==> src/rtl/seg_pkg.sv <==
// Shared seven-segment definitions: scan FSM states, segment patterns and the BCD decoder.
// Patterns are active-high {g,f,e,d,c,b,a}; the scanner applies output polarity.
package seg_pkg;

  typedef enum logic [1:0] {
    ST_IDLE  = 2'd0,
    ST_BLANK = 2'd1,
    ST_SHOW  = 2'd2
  } scan_state_t;

  localparam logic [6:0] SEG_BLANK = 7'h00;
  localparam logic [6:0] SEG_DASH  = 7'h40;

  localparam logic [6:0] SEG_DIGIT [10] = '{
    7'h3F, 7'h06, 7'h5B, 7'h4F, 7'h66,
    7'h6D, 7'h7D, 7'h07, 7'h7F, 7'h6F
  };

  // Codes 10..15 are not decimal digits and show a dash so bad data is visible.
  function automatic logic [6:0] bcd_to_seg(input logic [3:0] bcd);
    logic [6:0] pattern;
    pattern = SEG_DASH;
    for (int i = 0; i < 10; i++) begin
      if (bcd == 4'(i)) pattern = SEG_DIGIT[i];
    end
    return pattern;
  endfunction

endpackage

==> src/rtl/tick_divider.sv <==
// Down-counting prescaler: counts DIV-1 -> 0 and reloads; o_tick is high while the count is 0.
// i_hold parks the counter at its reload value and suppresses the tick.
module tick_divider #(
  parameter int DIV = 50000
) (
  input  logic clk,
  input  logic rst_n,
  input  logic i_hold,
  output logic o_tick
);

  localparam int                CNT_W  = (DIV > 1) ? $clog2(DIV) : 1;
  localparam logic [CNT_W-1:0]  RELOAD = CNT_W'(DIV - 1);

  logic [CNT_W-1:0] r_count;

  // NOTE: clocked state uses non-blocking assignments so every register samples pre-edge values.
  always_ff @(posedge clk or negedge rst_n) begin
    if (!rst_n) begin
      r_count <= RELOAD;
    end else if (i_hold || (r_count == '0)) begin
      r_count <= RELOAD;
    end else begin
      r_count <= r_count - 1'b1;
    end
  end

  assign o_tick = (r_count == '0) && !i_hold;

endmodule

==> src/rtl/seven_seg_scanner.sv <==
// Time-multiplexes a packed BCD digit bus onto a common-anode seven-segment bank.
// Digits are snapshotted once per frame; each slot is one blanking cycle followed by the lit digit.
module seven_seg_scanner
  import seg_pkg::*;
#(
  parameter int DIGITS        = 4,
  parameter int REFRESH_DIV   = 50000,
  parameter bit BLANK_LEADING = 1'b1,
  parameter bit ACTIVE_LOW    = 1'b1
) (
  input  logic                  clk,
  input  logic                  reset,
  input  logic                  enable,
  input  logic [4*DIGITS-1:0]   digits_bcd,
  output logic [6:0]            seg,
  output logic [DIGITS-1:0]     an,
  output logic                  frame_done
);

  localparam int                IDX_W    = (DIGITS > 1) ? $clog2(DIGITS) : 1;
  localparam logic [IDX_W-1:0]  LAST_IDX = IDX_W'(DIGITS - 1);
  localparam logic [6:0]        SEG_POL  = {7{ACTIVE_LOW}};
  localparam logic [6:0]        SEG_OFF  = SEG_BLANK ^ SEG_POL;
  localparam logic [DIGITS-1:0] AN_OFF   = {DIGITS{ACTIVE_LOW}};

  scan_state_t             r_state;
  scan_state_t             w_state_nxt;
  logic [IDX_W-1:0]        r_index;
  logic [DIGITS-1:0][3:0]  r_snapshot;
  logic [6:0]              r_seg;
  logic [DIGITS-1:0]       r_an;
  logic                    r_frame_done;

  logic                    w_hold;
  logic                    w_tick;
  logic                    w_start;
  logic                    w_advance;
  logic                    w_wrap;
  logic [DIGITS-1:0]       w_dark;
  logic [6:0]              w_seg_nxt;
  logic [DIGITS-1:0]       w_an_nxt;

  assign w_hold    = (r_state == ST_IDLE);
  assign w_start   = (r_state == ST_IDLE) && enable;
  assign w_advance = (r_state == ST_SHOW) && w_tick && enable;
  assign w_wrap    = w_advance && (r_index == LAST_IDX);

  tick_divider #(
    .DIV (REFRESH_DIV)
  ) u_prescaler (
    .clk    (clk),
    .rst_n  (reset),
    .i_hold (w_hold),
    .o_tick (w_tick)
  );

  always_ff @(posedge clk or negedge reset) begin
    if (!reset) begin
      r_state <= ST_IDLE;
    end else begin
      r_state <= w_state_nxt;
    end
  end

  // NOTE: every combinational output gets a default first so no path can infer a latch.
  always_comb begin
    w_state_nxt = r_state;
    if (!enable) begin
      w_state_nxt = ST_IDLE;
    end else begin
      unique case (r_state)
        ST_IDLE:  w_state_nxt = ST_BLANK;
        ST_BLANK: w_state_nxt = ST_SHOW;
        ST_SHOW:  if (w_tick) w_state_nxt = ST_BLANK;
        default:  w_state_nxt = ST_IDLE;
      endcase
    end
  end

  // A digit above 0 goes dark while it and every more significant digit are zero.
  always_comb begin : p_lead_zero
    logic nz_above;
    nz_above = 1'b0;
    w_dark   = '0;
    for (int k = DIGITS - 1; k > 0; k--) begin
      nz_above  = nz_above | (r_snapshot[k] != 4'd0);
      w_dark[k] = BLANK_LEADING && !nz_above;
    end
  end

  always_comb begin
    w_seg_nxt = SEG_OFF;
    w_an_nxt  = AN_OFF;
    if (enable && (r_state == ST_SHOW)) begin
      w_an_nxt = AN_OFF ^ (DIGITS'(1) << r_index);
      if (!w_dark[r_index]) w_seg_nxt = bcd_to_seg(r_snapshot[r_index]) ^ SEG_POL;
    end
  end

  always_ff @(posedge clk or negedge reset) begin
    if (!reset) begin
      r_index      <= '0;
      // NOTE: the snapshot is a handful of flops, not a RAM, so it is reset like any other register.
      r_snapshot   <= '0;
      r_seg        <= SEG_OFF;
      r_an         <= AN_OFF;
      r_frame_done <= 1'b0;
    end else begin
      r_seg        <= w_seg_nxt;
      r_an         <= w_an_nxt;
      r_frame_done <= w_wrap;
      if (w_start) begin
        r_index <= '0;
      end else if (w_advance) begin
        r_index <= w_wrap ? '0 : r_index + 1'b1;
      end
      if (w_start || w_wrap) r_snapshot <= digits_bcd;
    end
  end

  assign seg        = r_seg;
  assign an         = r_an;
  assign frame_done = r_frame_done;

endmodule

==> config.mk <==
export PLATFORM = asap7
export DESIGN_NAME = seven_seg_scanner
export DESIGN_NICKNAME = d
export VERILOG_FILES = /design/src/rtl/seg_pkg.sv /design/src/rtl/tick_divider.sv /design/src/rtl/seven_seg_scanner.sv
export SDC_FILE = /design/constraint.sdc
export NUM_CORES = 1
export LEC_CHECK = 0
export ABC_AREA = 1
export BUFFER_PORTS_ARGS = -buffer_cell BUFx2_ASAP7_75t_R
export CORE_MARGIN = 0.5
export CORE_UTILIZATION = 35
export CORNER = WC
export CTS_CLUSTER_DIAMETER = 50
export DETAILED_ROUTE_END_ITERATION = 10
export GPL_ROUTABILITY_DRIVEN = 0
export GPL_TIMING_DRIVEN = 0
export MAX_ROUTING_LAYER = M5
export REMOVE_ABC_BUFFERS = 1
export SLEW_MARGIN = 30
export SYNTH_ARGS = -nofsm -noshare
export SYNTH_HDL_FRONTEND = slang
export SYNTH_SLANG_ARGS = --single-unit
export TNS_END_PERCENT = 30
==> constraint.sdc <==
# times in ps, capacitances in fF
create_clock -name clk -period 725 [get_ports clk]
set_input_delay 0 -clock clk [delete_from_list [all_inputs] [get_ports clk]]
set_output_delay 0 -clock clk [all_outputs]
set_load 1 [all_outputs]
Word level (Yosys, flattened, before mapping)
Index checks and enable logic that the tools add are counted.
{"block": "op_classes", "addsub": 2, "n_mul": 0, "n_div": 0, "n_lt_le_gt_ge": 1, "n_eq_ne": 13, "shifts": 1, "n_mux": 26, "bitwise_logic": 4, "reduce_logical": 19}
{"operator": "$mux 7", "n": 14}
{"operator": "$eq 4x3->1 const B", "n": 4}
{"operator": "$logic_not 16->1", "n": 1}
{"operator": "$mux 16", "n": 1}
{"operator": "$sub 16x1->16 const B", "n": 1}
{"operator": "$reduce_bool 4->1", "n": 3}
{"operator": "$mux 2", "n": 5}
{"operator": "$bmux 4 s2", "n": 1}
{"operator": "$eq 4x2->1 const B", "n": 2}
{"operator": "$eq 4x4->1 const B", "n": 2}
{"operator": "$mux 4", "n": 2}
{"operator": "$not 7->7", "n": 1}
{"operator": "$logic_and 1x1->1", "n": 6}
{"operator": "$pmux 2 s3", "n": 1}
{"operator": "$eq 2x2->1 const B", "n": 2}
{"operator": "$eq 4x1->1 const B", "n": 1}
{"operator": "$logic_not 1->1", "n": 4}
{"operator": "$logic_not 4->1", "n": 1}
{"operator": "$not 4->4", "n": 1}
{"operator": "$shl 1x2->4 const A", "n": 1}
{"operator": "$lt 2x3->1 const B", "n": 1}
{"operator": "$ne 3x3->1 const B", "n": 1}
{"operator": "$add 2x1->2 const B", "n": 1}
{"operator": "$bmux 1 s2", "n": 1}
{"operator": "6 further kinds", "n": 8}
{"block": "totals", "regBits": 48, "latchBits": 0, "mem_bits_rw": 0, "mem_bits_ro": 0, "input_bits": 19, "out_inout_bits": 12, "elab_cells": 76, "memories": 0}

Logic depth before layout (Yosys ltp)
{"block": "logic_depth", "word_depth": 18, "mapped_depth": 10, "depth_no_buf": 9}

By module
A second synthesis with hierarchy kept.
{"block": "unflattened", "hier_cells": 305, "area_unflattened_um2": 43.405}
{"mod": "seven_seg_scanner", "instances": 1, "cells_each": 203, "area_each_um2": 27.658}
{"mod": "tick_divider", "instances": 1, "cells_each": 102, "area_each_um2": 15.746}

Worst setup path after synthesis
Ideal clock, no wire load.
{"block": "synth_timing", "kind": "flip-flop to flip-flop", "start": "reg u_prescaler.r_count[1]", "end": "reg r_snapshot[1] in the netlist's numbering", "setup_ps": 35.7, "arrival_ps": 402.9, "slack_ps": 286.4, "path_stages_with_launch": 11, "synth_period_minus_slack_ps": 438.6, "path_cell_list": "DFFASRHQNx1 -> NAND2x2 -> NOR2x2 -> NAND2x2 -> NOR2x2 -> NAND2x2 -> NOR2x2 -> NAND2x2 -> BUFx6f -> AOI21x1 -> NOR2x2"}
{"block": "synth_via", "elab_chain_len": 6}
{"item": "from (decl)", "line": "tick_divider.sv:15", "rtl": "logic [CNT_W-1:0] r_count;"}
{"item": "from (signal assigned)", "line": "tick_divider.sv:24", "rtl": "r_count <= r_count - 1'b1;"}
{"item": "$logic_not 16->1", "line": "tick_divider.sv:28", "rtl": "assign o_tick = (r_count == '0) && !i_hold;"}
{"item": "$logic_and 1x1->1", "line": "tick_divider.sv:28"}
{"item": "$logic_and 1x1->1 (2 in series)", "line": "seven_seg_scanner.sv:45", "rtl": "assign w_advance = (r_state == ST_SHOW) && w_tick && enable;"}
{"item": "$logic_and 1x1->1", "line": "seven_seg_scanner.sv:46", "rtl": "assign w_wrap = w_advance && (r_index == LAST_IDX);"}
{"item": "$logic_or 1x1->1", "line": "seven_seg_scanner.sv:117", "rtl": "if (w_start || w_wrap) r_snapshot <= digits_bcd;"}
{"item": "to (signal assigned)", "line": "seven_seg_scanner.sv:117"}
{"item": "to (decl)", "line": "seven_seg_scanner.sv:29", "rtl": "logic [DIGITS-1:0][3:0] r_snapshot;"}
Every way passes these cells.
A chain may end at the register's enable or synchronous reset.

Worst setup path in the final report
{"block": "layout_timing", "start": "reg r_index[0]", "end": "reg r_snapshot[4] in the netlist's numbering"}
{"block": "layout_via", "elab_chain_len": 3}
{"item": "from (decl)", "line": "seven_seg_scanner.sv:28", "rtl": "logic [IDX_W-1:0] r_index;"}
{"item": "from (signal assigned)", "line": "seven_seg_scanner.sv:115", "rtl": "r_index <= w_wrap ? '0 : r_index + 1'b1;"}
{"item": "$eq 2x2->1", "line": "seven_seg_scanner.sv:46"}
{"item": "$logic_and 1x1->1", "line": "seven_seg_scanner.sv:46"}
{"item": "$logic_or 1x1->1", "line": "seven_seg_scanner.sv:117"}
Every way passes these cells.

==> summary.txt <==
Status
  • Status: finished clean

Critical path
  • Crit-path slowest cell: DFFASRHQNx1
  • CP Max Fanout: 5
  • Worst R2R Setup Slack: 188 ps
  • Setup crit end kind: flip-flop
  • WP data arrival: 597 ps
  • Worst-case reg-to-reg path depth: 11
  • Crit path from: r_index[0]
  • CP max stage delay: 122 ps
  • Crit start category: flip-flop
  • Crit path kind: flip-flop to flip-flop
  • Crit path required time: 785 ps
  • Reg2Reg Launch Point: r_index[0]
  • Critical Path, Cell by Cell: BUFx3 > BUFx3 > NOR2x1 > AND2x2 > INVx2 > OAI21x1 > BUFx4f > BUFx4f > BUFx4f > NOR2x1 > NOR2x1
  • Reg-to-reg endpoint: r_snapshot[4]
  • CP endpoint: r_snapshot[4]

GRT
  • First-pass GRT wire length: 1.20 mm
  • All-layer global routing usage: 7.91%
  • Vias in the first global route: 2,824
  • Remaining global-route overflow: 0
  • Largest net degree at the start of global routing: 23

Synthesis
  • Yosys top cell by area: DFFASRHQNx1
  • Cell Area, Synth: 44.8 um2
  • Seq cells post-synth: 48
  • Seq/Total Area, Yosys: 40.6%
  • Cell variety after synth: 28
  • Syn Area/Cell: 0.139 um2
  • Top_reg_cell synth: DFFASRHQNx1
  • Most instantiated cells after synthesis: 52 x INVx1, 48 x DFFASRHQNx1, 45 x NOR2x1
  • Ranking of synthesized cells by area: DFFASRHQNx1 41%, NOR2x1 8.8%, NOR2x2 8.1%, AOI21x1 7.5%, NAND2x1 5.5%
  • Yosys warnings: 1
  • Top cell type's share of synthesized area: 40.6%
  • Post-synth ARST share: 100%
  • Post-Syn Instances: 323
  • Most common cell in the netlist: INVx1

Place
  • Final HPWL DP: 538 um
  • IO buf count: 30

Timing
  • Final setup vio count: 0
  • Final worst path period need: 537 ps
  • Max-slew headroom: 56.0%
  • Hold Vio Cnt, Final: 0
  • Max-slew violations: 0
  • Setup skew after layout: 5.06 ps
  • Setup TNS Final: 0 ps
  • RSZ-0062 raised after global routing: false
  • Highest clock rate: 1860 MHz
  • Slew at the pin with the worst max-slew slack: 141 ps
  • Fin crit share: 74.1%

Drt
  • Post-route ant nets: 0
  • Vias: 2,864
  • DRT Pass-1 Iters: 3
  • Routed length on M4: 30 um
  • # DRC: 0
  • Avg WL per Cell: 1.24 um
  • M2 wire length: 288 um
  • Starting DRT DRC Count: 50
  • Via density per instance: 5.23
  • WL M3: 345 um
  • Routed WL: 679 um

Clock tree
  • Clock Path Buffers: 2
  • Post-CTS Hold Buffers: 54
  • CTS Buf Count: 5
  • CTS tree: built
  • Clock Latency Late Sink: 82 ps
  • Worst-path clk slew: 38 ps
  • Clock sinks: 48
  • Post-CTS setup buffers: 0
  • Resized Gates After CTS: 0
  • Htree depth: 2
  • Clock root buffer master: BUFx4

Final layout
  • Synthesis-to-finish area growth: 26.9%
  • Fin nets: 484
  • # diodes: 0
  • Fraction of layout cells with a size suffix above 1: 35.6%

Hold path
  • Hold path startpoint: digits_bcd[9]
  • Worst Hold Class: input port to flip-flop

Floorplan
  • Die height: 12.3 um
  • # IOs: 31
  • Row count: 41
  • Core box area: 124 um2
  • Die W: 12.3 um
  • Die area: 152 um2
  • Initial Utilization: 36.0%

Power and ir drop
  • Pwr Total: 232 uW
  • Static Leak: 558 nW
  • Peak supply drop: 2.17 mV
  • PwrDens: 4080 nW/um2

Job
  • Max Cap Violations: 0
power breakdown:
part / internal [mW] / switching [mW]
Combinational: 0.0479 / 0.0769
Clock: 0.0155 / 0.0183
Sequential: 0.0642 / 0.00846
worst max-delay path, delay by kind of cell, from the launching register on:
family | cells | cell delay [ps]
buffers and inverters | 6 | 231
DFF | 1 | 122
and+or+nand+nor | 4 | 117
AOI/OAI and AO/OA | 1 | 42
state kept, by name, indices dropped and copies added, names as in the netlist:
signal,flops
seg,7
r_index,2
u_prescaler.r_count,16
an,4
r_snapshot,16
r_state,2
frame_done,1
final cells by class:
type	count	area, um2
Tie cell	48	2.10
Sequential cell	48	18.2
Fill cell	685	67.5
Inverter	56	2.54
Multi-Input combinational cell	209	23.0
Tap cell	82	2.39
Clock buffer	8	0.831
Timing Repair Buffer	97	7.81
layer usage:
metal	vias up	part of all wire (%)	global-route usage, %
M7	-	0	-
M6	0	0	-
M5	0	2.2	1.71
M4	15	4.4	1.38
M3	69	51	12.7
M2	1557	42	13.9
M1	1223	-	-
placed cells by master, fill, tap and decap left out, types with 8 or more instances in the layout:
master       synthesis  final
AND2x2              12     12
AOI21x1             29     29
BUFx2                3     85
DFFASRHQNx1         48     48
INVx1               52     52
NAND2x1             28     28
NAND2x2              8      8
NOR2x1              45     45
NOR2x2              25     25
OAI21x1             21     21
TIEHIx1              1     48
cells by family after synthesis:
| kind of cell | share of synthesized area [%] |
|---|---|
| flip-flops | 40.6 |
| other | 0.0976 |
| AND/OR/NAND/NOR | 34.1 |
| buffers and inverters | 8.01 |
| AO/OA/AOI/OAI | 15.1 |
| XOR/XNOR | 2.15 |
through the flow:
| stage | cells | setup WS, ps | hold WS, ps | instance area [um2] | util (%) |
|---|---|---|---|---|---|
| 2_1_floorplan | 361 | 122 | -42.8 | 45.8 | - |
| 3_3_place_gp | 473 | 53.7 | 30.6 | 50.4 | 40.5 |
| 3_5_place_dp | 484 | 180 | 15.8 | 51.9 | 41.7 |
| 4_1_cts | 546 | 177 | 7.31 | 56.6 | 45.6 |
| 5_1_grt | 548 | 166 | 7.43 | 56.8 | 45.7 |
| 6_report | 548 | 188 | 9.61 | 56.8 | 45.7 |
how the worst min path moves through the flow:
stage | cells past startpoint | endpoint
floorplan | 0 | an[0]
global placement | 3 | r_snapshot[6]
detailed placement | 1 | u_prescaler.r_count[5]
CTS | 6 | r_snapshot[9]
global route | 6 | r_snapshot[9]
finish | 6 | r_snapshot[9]
No activity file was read; power rests on OpenSTA's default activity.
